**src/rtl/sap1_ctrl_pkg.sv**
```systemverilog
// -----------------------------------------------------------------------------
// sap1_ctrl_pkg
// Shared types for the SAP-1 control sequencer: opcode and T-state encodings,
// the packed control word carrying every datapath strobe, and the idle word.
// -----------------------------------------------------------------------------
package sap1_ctrl_pkg;

  typedef enum logic [3:0] {
    OP_LDA = 4'b0000,
    OP_ADD = 4'b0001,
    OP_SUB = 4'b0010,
    OP_JMP = 4'b0100,
    OP_JC  = 4'b0101,
    OP_JZ  = 4'b0110,
    OP_OUT = 4'b1110,
    OP_HLT = 4'b1111
  } opcode_e;

  // Encoding doubles as the externally visible tstate value.
  typedef enum logic [2:0] {
    TS_T0   = 3'd0,
    TS_T1   = 3'd1,
    TS_T2   = 3'd2,
    TS_T3   = 3'd3,
    TS_T4   = 3'd4,
    TS_HALT = 3'd7
  } tstate_e;

  typedef struct packed {
    logic pc_out;
    logic pc_inc;
    logic pc_load;
    logic mar_load;
    logic ram_out;
    logic ir_load;
    logic ir_out;
    logic a_load;
    logic a_out;
    logic b_load;
    logic alu_out;
    logic alu_sum;
    logic alu_sub;
    logic flags_load;
    logic out_load;
  } ctrl_word_t;

  localparam ctrl_word_t CW_IDLE = '0;

  // T-state holding the final micro-op of each instruction (HLT excluded).
  function automatic tstate_e last_tstate(input logic [3:0] op);
    case (op)
      OP_LDA:          return TS_T3;
      OP_ADD, OP_SUB:  return TS_T4;
      default:         return TS_T2;
    endcase
  endfunction

endpackage

```
**src/rtl/sap1_controller_decoder.sv**
```systemverilog
// -----------------------------------------------------------------------------
// sap1_decoder
// Combinational microcode table: (T-state, opcode, flags) -> control word.
// Ports:
//   i_tstate      current T-state
//   i_opcode      4-bit opcode nibble
//   i_carry_flag  registered carry flag (JC)
//   i_zero_flag   registered zero flag (JZ)
//   o_cw          control word for this cycle (ungated)
//   o_last        this cycle is the final cycle of the instruction
//   o_halt        HLT reached T2; sequencer must enter HALT
// -----------------------------------------------------------------------------
import sap1_ctrl_pkg::*;

module sap1_decoder #(
  parameter bit EARLY_END = 1'b1
) (
  input  tstate_e    i_tstate,
  input  logic [3:0] i_opcode,
  input  logic       i_carry_flag,
  input  logic       i_zero_flag,
  output ctrl_word_t o_cw,
  output logic       o_last,
  output logic       o_halt
);

  always_comb begin
    o_cw   = CW_IDLE;
    o_last = 1'b0;
    o_halt = 1'b0;

    case (i_tstate)
      TS_T0: begin
        o_cw.pc_out   = 1'b1;
        o_cw.mar_load = 1'b1;
      end
      TS_T1: begin
        o_cw.ram_out = 1'b1;
        o_cw.ir_load = 1'b1;
        o_cw.pc_inc  = 1'b1;
      end
      TS_T2: begin
        case (i_opcode)
          OP_LDA, OP_ADD, OP_SUB: begin
            o_cw.ir_out   = 1'b1;
            o_cw.mar_load = 1'b1;
          end
          OP_JMP: begin
            o_cw.ir_out  = 1'b1;
            o_cw.pc_load = 1'b1;
          end
          // Untaken conditional jumps leave the bus undriven as well.
          OP_JC: begin
            o_cw.ir_out  = i_carry_flag;
            o_cw.pc_load = i_carry_flag;
          end
          OP_JZ: begin
            o_cw.ir_out  = i_zero_flag;
            o_cw.pc_load = i_zero_flag;
          end
          OP_OUT: begin
            o_cw.a_out    = 1'b1;
            o_cw.out_load = 1'b1;
          end
          OP_HLT:  o_halt = 1'b1;
          default: ;
        endcase
      end
      TS_T3: begin
        case (i_opcode)
          OP_LDA: begin
            o_cw.ram_out = 1'b1;
            o_cw.a_load  = 1'b1;
          end
          OP_ADD, OP_SUB: begin
            o_cw.ram_out = 1'b1;
            o_cw.b_load  = 1'b1;
          end
          default: ;
        endcase
      end
      TS_T4: begin
        if (i_opcode == OP_ADD || i_opcode == OP_SUB) begin
          o_cw.alu_out    = 1'b1;
          o_cw.a_load     = 1'b1;
          o_cw.flags_load = 1'b1;
          o_cw.alu_sum    = (i_opcode == OP_ADD);
          o_cw.alu_sub    = (i_opcode == OP_SUB);
        end
      end
      default: ;
    endcase

    // HLT never completes; it leaves through HALT instead of T0.
    if (i_opcode != OP_HLT) begin
      if (EARLY_END)
        o_last = (i_tstate == last_tstate(i_opcode));
      else
        o_last = (i_tstate == TS_T4);
    end
  end

endmodule

```
**src/rtl/sap1_controller.sv**
```systemverilog
// -----------------------------------------------------------------------------
// sap1_controller
// SAP-1 control sequencer: T-state register, step gating and HALT handling
// around the microcode decoder.
//
//   state   | meaning
//   --------+------------------------------------------------
//   T0      | fetch: PC -> MAR
//   T1      | fetch: RAM -> IR, PC increment
//   T2..T4  | execute micro-ops (opcode dependent)
//   HALT    | sticky stop, all strobes low; only reset leaves
//
// Ports:
//   clk, rst (async, active low), step_en (advance gate)
//   opcode, carry_flag, zero_flag   inputs from IR / flag register
//   pc_*, mar_load, ram_out, ir_*, a_*, b_load, alu_*, flags_load, out_load
//                                    datapath strobes
//   halted, tstate, instr_done       status
// -----------------------------------------------------------------------------
import sap1_ctrl_pkg::*;

module sap1_controller #(
  parameter int OPCODE_W  = 4,
  parameter bit EARLY_END = 1'b1
) (
  input  logic                clk,
  input  logic                rst,
  input  logic                step_en,
  input  logic [OPCODE_W-1:0] opcode,
  input  logic                carry_flag,
  input  logic                zero_flag,
  output logic                pc_out,
  output logic                pc_inc,
  output logic                pc_load,
  output logic                mar_load,
  output logic                ram_out,
  output logic                ir_load,
  output logic                ir_out,
  output logic                a_load,
  output logic                a_out,
  output logic                b_load,
  output logic                alu_out,
  output logic                alu_sum,
  output logic                alu_sub,
  output logic                flags_load,
  output logic                out_load,
  output logic                halted,
  output logic [2:0]          tstate,
  output logic                instr_done
);

  tstate_e    r_state;
  tstate_e    w_state_nxt;
  ctrl_word_t w_cw_dec;
  ctrl_word_t w_cw;
  logic       w_last;
  logic       w_halt;
  logic       w_active;
  logic [3:0] w_op;

  generate
    if (OPCODE_W >= 4) begin : g_op_trunc
      assign w_op = opcode[3:0];
    end else begin : g_op_ext
      assign w_op = {{(4-OPCODE_W){1'b0}}, opcode};
    end
  endgenerate

  sap1_decoder #(
    .EARLY_END (EARLY_END)
  ) u_decoder (
    .i_tstate     (r_state),
    .i_opcode     (w_op),
    .i_carry_flag (carry_flag),
    .i_zero_flag  (zero_flag),
    .o_cw         (w_cw_dec),
    .o_last       (w_last),
    .o_halt       (w_halt)
  );

  always_ff @(posedge clk or negedge rst) begin
    if (!rst) r_state <= TS_T0;
    else      r_state <= w_state_nxt;
  end

  // Strobes are also held low while rst is asserted, since the state already
  // sits at T0 and would otherwise present the fetch word during reset.
  assign w_active = rst & step_en & (r_state != TS_HALT);

  always_comb begin
    w_state_nxt = r_state;
    w_cw        = CW_IDLE;
    instr_done  = 1'b0;

    if (w_active) begin
      w_cw       = w_cw_dec;
      instr_done = w_last;
    end

    if (step_en && r_state != TS_HALT) begin
      if (w_halt)      w_state_nxt = TS_HALT;
      else if (w_last) w_state_nxt = TS_T0;
      else begin
        case (r_state)
          TS_T0:   w_state_nxt = TS_T1;
          TS_T1:   w_state_nxt = TS_T2;
          TS_T2:   w_state_nxt = TS_T3;
          TS_T3:   w_state_nxt = TS_T4;
          default: w_state_nxt = TS_T0;
        endcase
      end
    end
  end

  assign pc_out     = w_cw.pc_out;
  assign pc_inc     = w_cw.pc_inc;
  assign pc_load    = w_cw.pc_load;
  assign mar_load   = w_cw.mar_load;
  assign ram_out    = w_cw.ram_out;
  assign ir_load    = w_cw.ir_load;
  assign ir_out     = w_cw.ir_out;
  assign a_load     = w_cw.a_load;
  assign a_out      = w_cw.a_out;
  assign b_load     = w_cw.b_load;
  assign alu_out    = w_cw.alu_out;
  assign alu_sum    = w_cw.alu_sum;
  assign alu_sub    = w_cw.alu_sub;
  assign flags_load = w_cw.flags_load;
  assign out_load   = w_cw.out_load;

  assign halted = rst & (r_state == TS_HALT);
  assign tstate = r_state;

endmodule

```
**config.mk**
```make
export PLATFORM = asap7
export DESIGN_NAME = sap1_controller
export DESIGN_NICKNAME = d
export VERILOG_FILES = /design/src/rtl/sap1_ctrl_pkg.sv /design/src/rtl/sap1_controller_decoder.sv /design/src/rtl/sap1_controller.sv
export SDC_FILE = /design/constraint.sdc
export NUM_CORES = 1
export LEC_CHECK = 0
export BUFFER_PORTS_ARGS = -buffer_cell BUFx2_ASAP7_75t_R
export CORE_MARGIN = 1
export CORE_UTILIZATION = 35
export CORNER = TC
export DETAILED_ROUTE_END_ITERATION = 8
export HOLD_SLACK_MARGIN = 6.0
export MAX_ROUTING_LAYER = M5
export PLACE_DENSITY_LB_ADDON = 0.1
export SETUP_SLACK_MARGIN = 20.0
export SLEW_MARGIN = 10
export SYNTH_ARGS = -nofsm -noshare
export SYNTH_HDL_FRONTEND = slang
export SYNTH_SLANG_ARGS = --single-unit
```
**constraint.sdc**
```tcl
# times in ps, capacitances in fF
create_clock -name clk -period 305 [get_ports clk]
set_input_delay 45.75 -clock clk [delete_from_list [all_inputs] [get_ports clk]]
set_output_delay 45.75 -clock clk [all_outputs]
set_load 10 [all_outputs]
```
=== After elaboration in Yosys (flattened, before gate mapping) ===
Index checks and enable logic that the tools add are counted.

* Muxes and demuxes: 28
* Equality and inequality tests: 15
* Reduce and logical (&&, ||, !) cells: 7
* Bitwise logic cells: 3

{| class="wikitable"
|+ Operators by type and width
! kind !! number
|-
| $mux 1 || 15
|-
| $mux 15 || 1
|-
| $eq 4x3->1 const B || 3
|-
| $pmux 3 s4 || 1
|-
| $mux 3 || 3
|-
| $eq 4x4->1 const B || 2
|-
| $mux 4 || 2
|-
| $eq 3x2->1 const B || 2
|-
| $eq 3x3->1 const B || 2
|-
| $pmux 1 s2 || 3
|-
| $pmux 1 s3 || 2
|-
| $pmux 3 s2 || 1
|-
| $eq 4x1->1 const B || 1
|-
| $eq 4x2->1 const B || 1
|-
| $logic_not 4->1 || 1
|-
| $ne 4x4->1 const B || 1
|-
| $reduce_or 4->1 || 1
|-
| $and 1x1->1 || 3
|-
| $eq 3x1->1 const B || 1
|-
| $eq 3x3->1 || 1
|-
| $logic_not 3->1 || 1
|-
| $ne 3x3->1 const B || 1
|-
| $reduce_or 3->1 || 1
|-
| $reduce_or 2->1 || 1
|-
| other kinds (2) || 2
|}

* Input port bits: 9
* Word-level logic and storage cells: 54
* Bits in registers: 3

=== Longest topological paths before layout ===
Gate-level depths: netlist (run 1).

* Depth in word-level cells: 8
* Depth in mapped cells: 5
* Depth with buffers taken out: 4

=== Modules after synthesis ===
From an unflattened synthesis (run 1), not the netlist that was laid out.

* Cells, all modules: 87
* Area, all modules: 9.360 µm²

{| class="wikitable"
|+ Modules (own cells, without submodules)
! module !! cells each !! seq. area each (µm²) !! area an instance (µm²) !! instances
|-
| sap1_controller || 43 || 1.137 || 5.234 || 1
|-
| sap1_decoder || 44 || 0.000 || 4.126 || 1
|}

=== Worst setup path before layout (run 1) ===
Ideal clock, no wire load.

* Kind: reg2out
* From: reg r_state[1], in the netlist tstate[1]
* To: out out_load
* Setup slack: -18.6 ps
* Arrival: 277.9 ps
* Cell stages (with the launch flop): 4
* Required time: 259.2 ps
* Cell sequence: DFFASRHQNx1 -> INVx1 -> AND5x1 -> BUFx2

* Word-level cells in the longest chain between the ends: 3

{| class="wikitable"
|+ RTL lines
! item !! line !! source
|-
| from (decl) || sap1_controller.sv:52 || <nowiki>tstate_e r_state;</nowiki>
|-
| from (signal assigned) || sap1_controller.sv:83 || <nowiki>else r_state <= w_state_nxt;</nowiki>
|-
| $eq 3x2->1 / $ne 3x3->1 (equally long branches) || sap1_controller_decoder.sv:32, sap1_controller.sv:88 ||
|-
| $mux 1 / $and 1x1->1 (equally long branches) || sap1_controller_decoder.sv:32, sap1_controller.sv:88 ||
|-
| $mux 15 * || sap1_controller.sv:95 || <nowiki>if (w_active) begin</nowiki>
|-
| to (decl) || sap1_controller.sv:46 || <nowiki>output logic out_load,</nowiki>
|}

Every way passes the cells marked *; elsewhere a longest branch is shown, timed or not.

=== Worst setup path in the final report (run 1) ===
* From: reg r_state[0], in the netlist tstate[0]
* To: out instr_done

* Word-level cells in the longest chain between the ends: 3

{| class="wikitable"
|+ RTL lines
! item !! line !! source
|-
| $eq 3x3->1 / $ne 3x3->1 (equally long branches) || sap1_controller_decoder.sv:97, sap1_controller.sv:88 ||
|-
| $mux 1 / $and 1x1->1 (equally long branches) || sap1_controller_decoder.sv:95, sap1_controller.sv:88 ||
|-
| $mux 1 * || sap1_controller.sv:95 ||
|-
| to (decl) || sap1_controller.sv:49 || <nowiki>output logic instr_done</nowiki>
|}

Marked as above.

==> results of run 1 <==
## repair_timing
item,CTS,global route
resized for setup,36,16
pin swaps,8,11
setup endpoints to repair,16,14
hold buffers,1,0
setup buffers,10,7
endpoints found under the hold margin,3,0
## cell type report
type                            instances  area [µm²]  share of cell area, %
Multi-Input combinational cell         52        5.69                   39.8
Timing Repair Buffer                   52        5.50                   38.5
Sequential cell                         3        1.14                   7.97
Tap cell                               34       0.991                   6.95
Inverter                               10       0.539                   3.78
Clock buffer                            4       0.292                   2.04
Tie cell                                3       0.131                  0.919
## cells in the final DEF, fill, tap and decap left out, types with 4 or more instances in the layout
cell type / n
AND2x2: 4
BUFx2: 19
INVx1: 6
AND4x1: 7
NOR2x1: 5
OAI21x1: 4
BUFx6f: 17
BUFx3: 19
NAND2x1: 5
AO21x1: 5
## metrics by stage
| step | std cells | TNS [ps] |
|---|---|---|
| floorplan | 78 | 0 |
| finish | 158 | 0 |
| global route | 158 | -9.86 |
| global placement | 136 | 0 |
| CTS | 151 | 0 |
| detailed placement | 136 | 0 |
## power groups by stage
stage	logic (µW)	clock network (µW)	registers (µW)
final	202	19.6	26.7
after global routing	208	20.8	27.2
after CTS	178	19.6	26.5
after detailed placement	135	0	32.8
after global placement	135	0	33.4
after floorplan	117	0	24.7
## layer usage
metal | vias up | track usage [%] | part of all wire, %
M5 | 0 | 2.17 | 4.9
M2 | 439 | 13.9 | 40
M3 | 73 | 11.5 | 45
M4 | 14 | 2.41 | 9.4
M7 | - | - | 0
M1 | 355 | - | -
M6 | 0 | - | 0
## critical path: cells and delay by family, from the launching register on
family / cells / cell delay, ps
and+or+nand+nor: 2 / 50
DFF: 1 / 74
buffers and inverters: 2 / 53
AOI/OAI and AO/OA: 1 / 41
## kinds of logic (layout without fill, tap and decap cells)
group | count (synthesis) | after routing
xor gates and xnor gates | 2 | 2
and+or+nand+nor | 34 | 34
buffers and inverters | 20 | 66
DFF | 3 | 3
AOI/OAI and AO/OA | 16 | 16
other | 1 | 3
## how the worst max path moves through the flow
stage,from,cells after the start,end,slack (ps)
after floorplan,tstate[1]$_DFFE_PN0P_,4,mar_load,20
after global placement,tstate[0]$_DFFE_PN0P_,5,ir_out,11
after detailed placement,tstate[0]$_DFFE_PN0P_,5,ir_out,11
after CTS,tstate[0]$_DFFE_PN0P_,5,instr_done,5
after global routing,tstate[0]$_DFFE_PN0P_,5,instr_done,-4
final,tstate[0]$_DFFE_PN0P_,5,instr_done,4
==> flow_metrics.py, run 1 <==
metrics = {
    "routing": {
        "dr_wl_m4_um": 21,
        "drc_errors": 0,
        "wl_um": 224,
        "wl_m2_um": 90,
        "dr.pass1.iters": 2,
        "via_count": 881,
        "wl_m3_um": 101,
        "drt-wirelength-per-cell_um": 1.42,
        "ant_nets": 0,
        "drtIter0Drc": 16,
        "via_per_inst": 5.58,
    },
    "pwr": {
        "p_leak_uw": 0.0162,
        "comb_power_share_pct": 81.3,
        "power_density_nw_per_um2": 17400,
        "total_power_uw": 248,
        "seqPwrFrac_pct": 10.8,
        "p_int_uw": 126,
        "p_sw_uw": 122,
        "peakVddDrop_v": 0.00749,
        "netSwitchingFraction_pct": 49.2,
        "pwr-share-clk_pct": 7.9,
    },
    "synth": {
        "yosys.area.top_type": "DFFASRHQNx1",
        "synth_most_common_cell": "INVx1",
        "synth_top_area_share_pct": 14.4,
        "synth-warning-count": 1,
        "synth_ff_type": "DFFASRHQNx1",
        "syn_area_um2": 7.90,
        "synth_cell_type_count": 25,
        "synth_cells": 76,
        "yosysSeqAreaShare_pct": 14.4,
        "synth_seq_cells": 3,
        "yosys-top-cells-area": "DFFASRHQNx1, AND4x1, NAND2x1",
        "yosys.area_share.xor_xnor_pct": 4.24,
        "synth-adder-area-share_pct": 0,
        "async_flop_share_pct": 100,
        "avgSynthCellArea_um2": 0.104,
        "yosys.area_share.simple_pct": 40.4,
        "synth_commonest_cells": "INVx1, AND4x1, BUFx2, NAND2x1",
        "synth_comb_area_leader": "simple AND/OR/NAND/NOR gates",
        "synth_compound_area_share_pct": 23.4,
    },
    "layout": {
        "syn2layout_area_growth_pct": 80.6,
        "n_fill_cell": 125,
        "n_antenna_cell": 0,
        "design_area_um2": 14.3,
        "largest_reg_flops": 3,
        "layout-drive-gt1-share_pct": 57.3,
        "final_util_pct": 66.2,
        "finalNetCount": 134,
    },
    "placement": {
        "dpl_cell_area_um2": 10.9,
        "dp_slack_ps": 11.1,
        "dpl.hpwl_um": 159,
        "gp_congestion": 0.528,
        "portBuffers": 28,
    },
    "setup_path": {
        "cp.required_ps": 259,
        "worst_path_max_delay_cell": "DFFASRHQNx1",
        "endpoint_kind": "primary output",
        "critical_path_arrival_ps": 255,
        "crit_path_start_kind": "flip-flop",
        "cpMostUsedCell": "BUFx6f",
        "crit_type": "flip-flop to primary output",
        "path_cells": "BUFx6f > OR4x1 > AO221x1 > NOR2x1 > BUFx6f",
        "r2r.worst_path.cells": 8,
        "reg2reg_to": "tstate[1]$_DFFE_PN0P_",
        "r2r_start": "tstate[1]$_DFFE_PN0P_",
        "cpPeakStageDelay_ps": 74,
        "crit_fanout": 4,
        "reg2reg_slack_ps": 75,
    },
    "clock_tree": {
        "clkLatencyLatePin_ps": 35,
        "numClockSinks": 3,
        "cts_buffer_depth": 2,
        "clkTransAtPathRegs_ps": 10,
        "h-tree-depth": 1,
        "cts_buffers": 3,
        "cts_tree": "built",
        "cts-root-buf": "BUFx2",
    },
    "sta": {
        "hold_viol_final": 0,
        "max_clock_freq_mhz": 3320,
        "relSlewSlack_pct": 84.0,
        "clock-skew-final_ps": 1.18,
        "rsz0062_at_grt": "yes",
        "finalSetupViolCount": 0,
        "setup_ws_ps": 3.82,
        "period_share_pct": 98.7,
        "drv_slew": 0,
        "worst_hold_slack_ps": 19.5,
        "period_needed_ps": 301,
        "worstMarginPinSlew_ps": 51.3,
    },
    "hold_path": {
        "hp-class": "input port to asynchronous set/reset pin",
    },
    "floorplan": {
        "ios": 29,
        "core_area_um2": 21.6,
        "die_w_um": 6.75,
        "rows": 17,
        "dieArea_um2": 45.6,
        "die_h_um": 6.75,
        "initial_core_util_pct": 36.6,
    },
    "grt": {
        "grt_pass1_wl_um": 343,
        "grt_start_max_net_pins": 10,
        "grt_pass1_vias": 847,
        "grt_util_all_layers_pct": 7.96,
        "overflow": 0,
    },
    "job": {
        "cap_violations": 0,
    },
    "status": {
        "status": "finished, final reports clean",
    },
}
Note: power is estimated with default switching activity, not from simulation.
==> run 2, diff against run 1 <==
Settings changed: CELL_PAD_IN_SITES_DETAIL_PLACEMENT set to 1, CELL_PAD_IN_SITES_GLOBAL_PLACEMENT set to 1, CORE_UTILIZATION 35 to 33.
==> flow_metrics.py, run 2 (synthesis gave the netlist of run 1 again) <==
metrics = {
    "sta": {
        "relSlewSlack_pct": 82.0,
        "finalSetupViolCount": 0,
        "setup_ws_ps": 6.51,
        "hold_viol_final": 0,
        "setup_tns_ps": 0,
        "period_needed_ps": 298,
        "worstMarginPinSlew_ps": 57.6,
        "period_share_pct": 97.9,
        "drv_slew": 0,
        "rsz0062_at_grt": "yes",
        "clock-skew-final_ps": 2.19,
        "max_clock_freq_mhz": 3350,
    },
    "grt": {
        "grt_pass1_wl_um": 417,
        "grt_util_all_layers_pct": 8.79,
        "grt_pass1_vias": 900,
        "grt_start_max_net_pins": 10,
        "overflow": 0,
    },
    "placement": {
        "portBuffers": 28,
        "dp_slack_ps": 17.6,
        "gp_congestion": 0.523,
        "dpl.hpwl_um": 186,
    },
    "hold_path": {
        "hp-class": "input port to asynchronous set/reset pin",
    },
    "layout": {
        "syn2layout_area_growth_pct": 70.5,
        "layout_common_cells": "BUFx2, BUFx6f, BUFx3",
        "finalNetCount": 127,
        "layout-drive-gt1-share_pct": 54.7,
        "n_antenna_cell": 0,
        "n_fill_cell": 191,
        "largest_reg_flops": 3,
    },
    "clock_tree": {
        "clkTransAtPathRegs_ps": 11,
        "numClockSinks": 3,
        "cts_tree": "built",
        "cts_buffer_depth": 2,
        "cts-root-buf": "BUFx2",
        "clkLatencyLatePin_ps": 35,
        "h-tree-depth": 1,
        "cts_buffers": 3,
    },
    "pwr": {
        "pwr-share-clk_pct": 8.2,
        "seqPwrFrac_pct": 11.6,
        "p_leak_uw": 0.0144,
        "total_power_uw": 237,
        "netSwitchingFraction_pct": 50.6,
        "p_int_uw": 117,
        "power_density_nw_per_um2": 17600,
        "p_sw_uw": 120,
        "peakVddDrop_v": 0.00699,
        "comb_power_share_pct": 80.2,
    },
    "floorplan": {
        "ios": 29,
        "core_area_um2": 22.3,
        "die_h_um": 6.89,
        "rows": 17,
        "initial_core_util_pct": 35.4,
        "dieArea_um2": 47.5,
        "die_w_um": 6.89,
    },
    "setup_path": {
        "critical_path_arrival_ps": 253,
        "crit_fanout": 8,
        "worst_path_max_delay_cell": "DFFASRHQNx1",
        "crit_type": "flip-flop to primary output",
        "crit_path_start_kind": "flip-flop",
        "cpMostUsedCell": "BUFx6f",
        "endpoint_kind": "primary output",
        "path_cells": "BUFx6f > OR3x1 > NAND2x1 > OR4x1 > NOR2x1 > BUFx6f",
        "cp.required_ps": 259,
        "cpPeakStageDelay_ps": 59,
    },
    "routing": {
        "ant_nets": 0,
        "wl_um": 265,
        "dr.pass1.iters": 3,
        "via_per_inst": 5.68,
        "drt-wirelength-per-cell_um": 1.75,
        "via_count": 858,
        "drc_errors": 0,
        "drtIter0Drc": 37,
    },
    "status": {
        "status": "finished, final reports clean",
    },
    "job": {
        "cap_violations": 0,
    },
}
-- run 2: per-stage QoR --
stage	hold slack [ps]	instance area, µm²	instances	util (%)
final	22.4	13.5	151	60.4
after global routing	22.9	13.5	151	60.4
after CTS	21.7	12.9	150	57.7
after detailed placement	41.3	11.0	137	49.2
after global placement	41.3	11.0	137	49.2
after floorplan	24.6	8.21	78	-
-- run 2: final timing paths --
kind / from / end / slack, ps / cells after the start
max reg2reg: tstate[0]$_DFFE_PN0P_ / tstate[0]$_DFFE_PN0P_ / 72 / 6
min: rst / tstate[2]$_DFFE_PN0P_ / 22 / 2
min in group clk: step_en / tstate[0]$_DFFE_PN0P_ / 60 / 3
max in group asynchronous: rst / tstate[1]$_DFFE_PN0P_ / 265 / 2
max: tstate[2]$_DFFE_PN0P_ / pc_load / 7 / 6
min reg2reg: tstate[2]$_DFFE_PN0P_ / tstate[2]$_DFFE_PN0P_ / 96 / 3
-- run 2: routing by layer --
layer / global-route usage [%] / wire length [µm] / up-vias / part of all wire, %
M1: - / - / 343 / -
M4: 1.20 / 15 / 15 / 5.7
M3: 14.2 / 136 / 47 / 51
M6: - / 0 / 0 / 0
M2: 15.1 / 103 / 453 / 39
M7: - / 0 / - / 0
M5: 2.10 / 9 / 0 / 3.4
-- run 2: area by class of cell --
cell class	instances	area, µm²	area share [%]
Multi-Input combinational cell	52	5.64	41.9
Timing Repair Buffer	45	4.80	35.6
Sequential cell	3	1.14	8.44
Tap cell	34	0.991	7.36
Inverter	10	0.481	3.57
Clock buffer	4	0.292	2.16
Tie cell	3	0.131	0.974
-- run 2: power by group through the flow --
stage	clock, µW	sequential [µW]	combinational [µW]
2_1_floorplan	0	24.7	117
3_3_place_gp	0	35.3	138
3_5_place_dp	0	35.8	139
4_1_cts	19.4	27.5	178
5_1_grt	19.9	28.0	197
6_report	19.5	27.5	190
-- run 2: worst max-delay path: cells and delay by family (launching register included) --
kind | cells | cell delay [ps]
buf+inv | 2 | 51
flops | 1 | 59
simple gates | 4 | 104
-- run 2: timing repair --
item / 4_1_cts / 5_1_grt
setup endpoints to repair: 16 / 16
pin swaps: 6 / 4
hold endpoints to repair: 3 / 0
gates resized for setup: 31 / 17
setup buffers: 8 / 1
hold buffers: 1 / 0
